==> src/rtl/radiance_recovery.sv <==
// -----------------------------------------------------------------------------
// radiance_recovery
//
// Scene-radiance recovery: per RGB channel J = (I - A) * tran_inv + A, rounded
// to nearest (ties toward +inf) and clamped to DATA_W bits. The hazy pixel I is
// delayed LAT cycles so it meets the tran_inv computed for it upstream.
//
// Ports
//   clk, rst                 clock, synchronous active-high reset
//   a_load, a_r/a_g/a_b      atmospheric light A, captured when a_load=1
//   pix_valid_in, pix_r/g/b  hazy pixel I
//   tran_valid_in, tran_inv  inverse transmission, unsigned Q4.8 (0 = undefined)
//   out_valid, out_r/g/b     recovered pixel J (registered, held when idle)
//   align_err                sticky pixel/transmission misalignment flag
//
// Pipeline after pairing: s1 (d = I - A), s2 (p = d * tran_inv),
// s3 (s = round(p) + A), output register (clamp / bypass).
// -----------------------------------------------------------------------------
module radiance_recovery #(
   parameter int DATA_W    = 8,
   parameter int TINV_W    = 12,
   parameter int TINV_FRAC = 8,
   parameter int LAT       = 3
) (
   input  logic              clk,
   input  logic              rst,
   input  logic              a_load,
   input  logic [DATA_W-1:0] a_r,
   input  logic [DATA_W-1:0] a_g,
   input  logic [DATA_W-1:0] a_b,
   input  logic              pix_valid_in,
   input  logic [DATA_W-1:0] pix_r,
   input  logic [DATA_W-1:0] pix_g,
   input  logic [DATA_W-1:0] pix_b,
   input  logic              tran_valid_in,
   input  logic [TINV_W-1:0] tran_inv,
   output logic              out_valid,
   output logic [DATA_W-1:0] out_r,
   output logic [DATA_W-1:0] out_g,
   output logic [DATA_W-1:0] out_b,
   output logic              align_err
);

   localparam int PIX_W = 3 * DATA_W;
   localparam int D_W   = DATA_W + 1;            // signed I - A
   localparam int P_W   = D_W + TINV_W + 1;      // signed d * tran_inv, no overflow
   localparam int S_W   = P_W - TINV_FRAC + 1;   // rounded product plus A
   localparam logic signed [P_W-1:0] ROUND = P_W'(1 << (TINV_FRAC - 1));
   localparam logic signed [S_W-1:0] MAX_S = S_W'((1 << DATA_W) - 1);

   // Channel words are packed {r, g, b}; channel gi occupies [gi*DATA_W +: DATA_W].
   logic [PIX_W-1:0] a_reg;
   logic [PIX_W-1:0] dl_pix_reg [LAT];
   logic [LAT-1:0]   dl_valid_reg;

   logic             tail_valid;
   logic [PIX_W-1:0] tail_pix;
   logic             pair;

   logic              s1_valid_reg, s2_valid_reg, s3_valid_reg;
   logic              s1_bypass_reg, s2_bypass_reg, s3_bypass_reg;
   logic [TINV_W-1:0] s1_tinv_reg;
   logic [PIX_W-1:0]  s1_pix_reg, s2_pix_reg, s3_pix_reg;
   logic [PIX_W-1:0]  s1_a_reg, s2_a_reg;
   logic [PIX_W-1:0]  j_word;
   logic [PIX_W-1:0]  out_word_reg;
   logic              out_valid_reg;
   logic              align_err_reg;

   assign tail_valid = dl_valid_reg[LAT-1];
   assign tail_pix   = dl_pix_reg[LAT-1];
   assign pair       = tran_valid_in & tail_valid;

   // Atmospheric light. A stage-1 capture on the same edge sees the old value.
   always_ff @(posedge clk) begin
      if (rst)
         a_reg <= '1;
      else if (a_load)
         a_reg <= {a_r, a_g, a_b};
   end

   // Free-running pixel delay line; only the valid bits are reset.
   always_ff @(posedge clk) begin
      dl_pix_reg[0] <= {pix_r, pix_g, pix_b};
      for (int i = 1; i < LAT; i++)
         dl_pix_reg[i] <= dl_pix_reg[i-1];
      if (rst) begin
         dl_valid_reg <= '0;
      end else begin
         dl_valid_reg[0] <= pix_valid_in;
         for (int i = 1; i < LAT; i++)
            dl_valid_reg[i] <= dl_valid_reg[i-1];
      end
   end

   // Control path plus the channel-shared carried data (I, A copy, bypass).
   always_ff @(posedge clk) begin
      s1_bypass_reg <= (tran_inv == '0);
      s1_tinv_reg   <= tran_inv;
      s1_pix_reg    <= tail_pix;
      s1_a_reg      <= a_reg;
      s2_bypass_reg <= s1_bypass_reg;
      s2_pix_reg    <= s1_pix_reg;
      s2_a_reg      <= s1_a_reg;
      s3_bypass_reg <= s2_bypass_reg;
      s3_pix_reg    <= s2_pix_reg;
      if (rst) begin
         s1_valid_reg  <= 1'b0;
         s2_valid_reg  <= 1'b0;
         s3_valid_reg  <= 1'b0;
         out_valid_reg <= 1'b0;
         out_word_reg  <= '0;
         align_err_reg <= 1'b0;
      end else begin
         s1_valid_reg  <= pair;
         s2_valid_reg  <= s1_valid_reg;
         s3_valid_reg  <= s2_valid_reg;
         out_valid_reg <= s3_valid_reg;
         if (s3_valid_reg)
            out_word_reg <= j_word;
         // A lone pixel or lone tran_inv is dropped and latches the error.
         if (tran_valid_in ^ tail_valid)
            align_err_reg <= 1'b1;
      end
   end

   // Per-channel arithmetic.
   for (genvar gi = 0; gi < 3; gi++) begin : g_ch
      logic signed [D_W-1:0] s1_d_reg;
      logic signed [P_W-1:0] s2_p_reg;
      logic signed [S_W-1:0] s3_s_reg;

      always_ff @(posedge clk) begin
         s1_d_reg <= $signed({1'b0, tail_pix[gi*DATA_W +: DATA_W]})
                   - $signed({1'b0, a_reg[gi*DATA_W +: DATA_W]});
         s2_p_reg <= P_W'(s1_d_reg) * P_W'($signed({1'b0, s1_tinv_reg}));
         // Arithmetic shift gives floor((p + half) / 2^FRAC).
         s3_s_reg <= S_W'((s2_p_reg + ROUND) >>> TINV_FRAC)
                   + S_W'($signed({1'b0, s2_a_reg[gi*DATA_W +: DATA_W]}));
      end

      assign j_word[gi*DATA_W +: DATA_W] =
         s3_bypass_reg       ? s3_pix_reg[gi*DATA_W +: DATA_W] :
         s3_s_reg[S_W-1]     ? {DATA_W{1'b0}} :
         (s3_s_reg > MAX_S)  ? {DATA_W{1'b1}} :
                               s3_s_reg[DATA_W-1:0];
   end

   assign out_valid = out_valid_reg;
   assign out_r     = out_word_reg[2*DATA_W +: DATA_W];
   assign out_g     = out_word_reg[DATA_W +: DATA_W];
   assign out_b     = out_word_reg[0 +: DATA_W];
   assign align_err = align_err_reg;

endmodule

==> config.mk <==
export PLATFORM = asap7
export DESIGN_NAME = radiance_recovery
export DESIGN_NICKNAME = d
export VERILOG_FILES = /design/src/rtl/radiance_recovery.sv
export SDC_FILE = /design/constraint.sdc
export NUM_CORES = 1
export LEC_CHECK = 0
export BUFFER_PORTS_ARGS = -buffer_cell BUFx2_ASAP7_75t_R
export CAP_MARGIN = 10
export CORE_AREA = 1 1 24.4 24.6
export CORNER = BC
export CTS_BUF_LIST = BUFx2_ASAP7_75t_R BUFx4_ASAP7_75t_R BUFx8_ASAP7_75t_R
export DETAILED_ROUTE_END_ITERATION = 12
export DIE_AREA = 0 0 25.4 25.6
export HOLD_SLACK_MARGIN = 8.0
export PLACE_DENSITY = 0.78
export SLEW_MARGIN = 10
export SYNTH_ARGS = -nofsm -noshare
export SYNTH_HDL_FRONTEND = slang
export SYNTH_SLANG_ARGS = --single-unit
==> constraint.sdc <==
# times in ps, capacitances in fF
create_clock -name clk -period 884 [get_ports clk]
set_input_delay 88.4 -clock clk [delete_from_list [all_inputs] [get_ports clk]]
set_output_delay 88.4 -clock clk [all_outputs]
set_load 0.5 [all_outputs]
Word level (Yosys, flattened, before mapping)
Memory sizes are Yosys's and may differ from the RTL's.
Cells that the tools add are included.
{"block": "totals", "regBits": 329, "mem_bits_rw": 72, "inputBits": 65, "output_inout_bits": 26, "word_cells": 54, "mem_count": 1}
{"memory": "dl_pix_reg", "depth": 3, "word_bits": 24, "rd": 3, "rd_clocked_by_memory_dff": 0, "write_ports": 3, "line": "53", "rtl": "logic [PIX_W-1:0] dl_pix_reg [LAT];"}
{"block": "op_classes", "addsub": 9, "mul": 3, "magnitude_cmp": 3, "n_mux": 9, "bitwise_logic": 2, "reduce_logical": 1}
{"op": "$mux 8", "count": 9}
{"op": "$add 22x9->22 const B", "count": 3}
{"op": "$mul 9x13->22", "count": 3}
{"op": "$add 14x9->15", "count": 3}
{"op": "$gt 15x9->1 const B", "count": 3}
{"op": "$sub 8x8->9", "count": 3}
{"op": "$logic_not 12->1", "count": 1}
{"op": "$and 1x1->1", "count": 1}
{"op": "$xor 1x1->1", "count": 1}

Logic depth before layout (Yosys ltp)
{"block": "depth", "ltp_word": 4, "mapped_depth": 26, "ltp_nobuf": 23}

Least setup slack after synthesis
No wires, ideal clock.
{"block": "synth_timing", "kind": "reg-to-reg", "from": "register s1_tinv_reg[1]", "to": "register g_ch[0].s2_p_reg[19]", "setup_ps": 15.1, "arrival_ps": 656.2, "t_required_ps": 868.9, "path_slack_ps": 212.7, "path_stages_with_launch": 25, "n_path_buf": 4, "synth_period_minus_slack_ps": 671.3, "path_cell_list": "DFFHQNx1 -> BUFx2 -> BUFx2 -> BUFx2 -> BUFx2 -> NOR2x1 -> FAx1 -> INVx1 -> FAx1 -> INVx1 -> FAx1 -> INVx1 -> FAx1 -> FAx1 -> FAx1 -> OR2x2 -> AO21x1 -> AO21x1 -> OA211x2 -> OR4x1 -> OR3x1 -> AND4x1 -> OAI21x1 -> AO22x1 -> XNOR2x2"}
{"block": "synth_via", "elab_chain_len": 1}
{"item": "start: declaration", "line": "62", "rtl": "logic [TINV_W-1:0] s1_tinv_reg;"}
{"item": "start signal: assignment", "line": "99", "rtl": "s1_tinv_reg <= tran_inv;"}
{"item": "$mul 9x13->22", "line": "136", "rtl": "s2_p_reg <= P_W'(s1_d_reg) * P_W'($signed({1'b0, s1_tinv_reg}));"}
{"item": "end signal: assignment", "line": "136"}
{"item": "end: declaration", "line": "130", "rtl": "logic signed [P_W-1:0] s2_p_reg;"}
Every way passes these cells.
A chain may end at the register's enable or synchronous reset.

Final worst setup path
{"block": "layout_timing", "from": "register s1_tinv_reg[2]", "to": "register g_ch[2].s2_p_reg[18]"}
{"block": "layout_via", "elab_chain_len": 1}
{"item": "$mul 9x13->22", "line": "136"}
{"item": "end signal: assignment", "line": "136"}
{"item": "end: declaration", "line": "130"}
Every way passes these cells.

==> results_dict.tcl <==
set metrics [dict create \
    worstSkewPairLatency_ps 65 \
    outcome "finished, final reports clean" \
    whs_endpoint "dl_pix_reg[0][18]" \
    hold_start "pix_r[2]" \
    fill_cells 2686 \
    post_cts_resize_count 0 \
    crit_path_cell_trace "BUFx3, NOR2x1, FAx1, INVx1, FAx1, INVx1, FAx1, INVx1, FAx1, FAx1, FAx1, INVx1, FAx1, MAJx2, AOI211x1, OR4x1, MAJx2, AO22x1, INVx1, AO222x2, OA21x2, XOR2x2" \
    post_route_cells_drive_above_1_share 0.294 \
    num_rows 87 \
    worst_setup_sp_type "register" \
    clk_path_buf_depth 3 \
    synthCells 2445 \
    ff2ff_path_depth 22 \
    largest_register_ffs 72 \
    synth_most_common_cell "INVx1" \
    hold_buffer_count_at_cts 0 \
    critPathSlowestCell "DFFHQNx1" \
    synthDominantAreaCellType "DFFHQNx1" \
    post-dp-hpwl_um 3800 \
    initial_utilization 0.584 \
    die-width_um 25.4 \
    dominantRegCellSynth "DFFHQNx1" \
    detail_route.vias_per_cell 6.55 \
    critical_path.max_stage_delay_ps 92 \
    routedWlPerCell_um 1.80 \
    slew_viol_final 0 \
    final_min_period_over_clock_period 0.794 \
    route.antenna.remaining_nets 0 \
    worst_path_most_repeated_cell "FAx1" \
    yosys-top-cells-area "DFFHQNx1 (35%), FAx1 (14%), XNOR2x2 (7.9%)" \
    drc_errors 0 \
    clk_pin_slew_ps 13 \
    avgSynthCellArea_um2 0.131 \
    reg2reg_to "g_ch[2].s2_p_reg[18]" \
    synthesis.area_um2 320 \
    core_area_um2 548 \
    setup_slack_ps 182 \
    path_class "register to register" \
    final_instance_area_um2 338 \
    rsz0062_at_grt "false" \
    hp-class "primary input to register" \
    nets_final 2789 \
    netlist.area_leader.share 0.346 \
    cts_buffers 42 \
    category_of_the_worst_setup_path_capture_point "register" \
    post-cts-setup-buffers 0 \
    totalWireLength_um 4860 \
    die_area_um2 650 \
    crit_fanout 18 \
    syn_to_final_growth_pct 5.40 \
    crit_required_ps 942 \
    clock_tree.htree_level_count 2 \
    grt_pass1_wl_um 8210 \
    layout_min_cycle_time_ps 702 \
    hold_depth 1 \
    slew_headroom 0.447 \
    syn-num-nets 2736 \
    worst_slew_pin_slew_ps 177 \
    dp_cells 2628 \
    final-setup-viol-count 0 \
    io_pins 91 \
    fin_setup_tns_ps 0 \
    drt_pre_antenna_iters 4 \
    detailed_place.area_um2 326 \
    inserted_diodes 0 \
    regToRegStartpoint "s1_tinv_reg[2]" \
    gr-total-overflow 0 \
    post_synth_cell_types 46 \
    maxCapViolCount 0 \
    clk_root_buffer_cell "BUFx8" \
    multi_input_gate_area_in_the_final_layout_um2 178 \
    first_global_vias 17961 \
    regArea_um2 111 \
    ys_seq_area_frac 0.346 \
    fin_worst_skew_ps 4.50 \
    flip_flop_and_latch_count_after_synthesis 380 \
    place.gp.congestion 0.572 \
    worstPathArrival_ps 760 \
    clock.fmax_mhz 1420 \
    grt.total_usage 0.0946 \
    yosysWarningCount 2 \
    io_buffer_count 90 \
    number_of_vias_in_the_routed_layout 17709 \
    hold_viol 0 \
    drt-initial-drc-count 281 \
    cts_tree "done" \
    finalNonFillerCells 2704 \
    cts_num_sinks 380 \
    dieHeight_um 25.6 \
    largest_net_degree_at_the_start_of_global_routing 49 \
    synth_top_cells_by_count "INVx1 (561), DFFHQNx1 (380), NOR2x1 (280)" \
    detailedPlace.worstSlack_ps 183 \
    async_flop_share 0 \
    r2r_slack_ps 182 \
]
## layout by cell type (no fill, tap or decap), types with 2 or more instances in the layout
master / count
NAND3x1: 2
OA211x2: 34
AOI21x1: 9
OR3x4: 2
INVx1: 561
NOR2x1: 280
AO211x2: 2
FAx1: 226
XOR2x2: 82
DFFHQNx1: 380
AND3x1: 18
BUFx3: 16
OA31x2: 2
OA222x2: 2
AO32x1: 5
OR3x1: 51
AO22x1: 7
OR2x2: 110
OAI21x1: 15
AOI211x1: 30
AND4x1: 8
BUFx2: 100
INVx5: 4
OA22x2: 2
OA21x2: 38
OR5x1: 14
AO221x1: 3
XNOR2x2: 158
INVx2: 4
AND2x2: 66
MAJx2: 57
BUFx8: 57
OR4x1: 15
NAND2x1: 51
AO21x1: 104
## stage by stage
| step | hold WS, ps | util |
|---|---|---|
| 4_1_cts | 16.0 | 0.616 |
| 3_3_place_gp | 28.3 | 0.595 |
| 2_1_floorplan | 28.2 | - |
| 6_report | 21.7 | 0.616 |
| 5_1_grt | 14.7 | 0.616 |
| 3_5_place_dp | 28.4 | 0.595 |
## worst max-delay path by stage
stage | start | end | slack, ps | cells after the start
6_report | s1_tinv_reg[2] | g_ch[2].s2_p_reg[18] | 182 | 22
4_1_cts | s1_tinv_reg[2] | g_ch[2].s2_p_reg[18] | 184 | 22
5_1_grt | s1_tinv_reg[2] | g_ch[2].s2_p_reg[18] | 154 | 22
3_3_place_gp | s1_tinv_reg[2] | g_ch[2].s2_p_reg[18] | 199 | 22
3_5_place_dp | s1_tinv_reg[2] | g_ch[2].s2_p_reg[18] | 183 | 22
2_1_floorplan | s1_tinv_reg[1] | g_ch[0].s2_p_reg[19] | 213 | 24
## layer usage
metal	vias to the layer above	routed length [um]	global-route usage
M1	6965	-	-
M2	9886	1740	0.211
M3	719	2580	0.208
M4	139	397	0.0188
M5	0	138	0.0201
M6	0	0	0
M7	-	0	0
## worst max-delay path: cells and delay by family (launching register included)
kind	cells	cell delay (ps)
AO/OA/AOI/OAI	4	74
AND/OR/NAND/NOR	2	55
XOR/XNOR	1	23
adder cells (fa/ha/maj)	9	330
flip-flops	1	92
buffers and inverters	6	109
## final cells by class
class / count / share of cell area
Clock buffer: 67 / 0.0317
Clock inverter: 9 / 0.00212
Inverter: 561 / 0.0727
Multi-Input combinational cell: 1407 / 0.527
Sequential cell: 380 / 0.328
Tap cell: 174 / 0.0150
Timing Repair Buffer: 106 / 0.0236
## logic make-up after synthesis
| logic type | Yosys count | synth area share |
|---|---|---|
| buffers and inverters | 658 | 0.0989 |
| xor gates and xnor gates | 241 | 0.121 |
| DFF | 380 | 0.346 |
| adders and majority gates | 283 | 0.167 |
| AOI/OAI and AO/OA | 261 | 0.0934 |
| and+or+nand+nor | 622 | 0.174 |
Power is left out: the tool's default activity adds up to more than one toggle a clock period on the data nets, which glitch-free logic cannot reach.
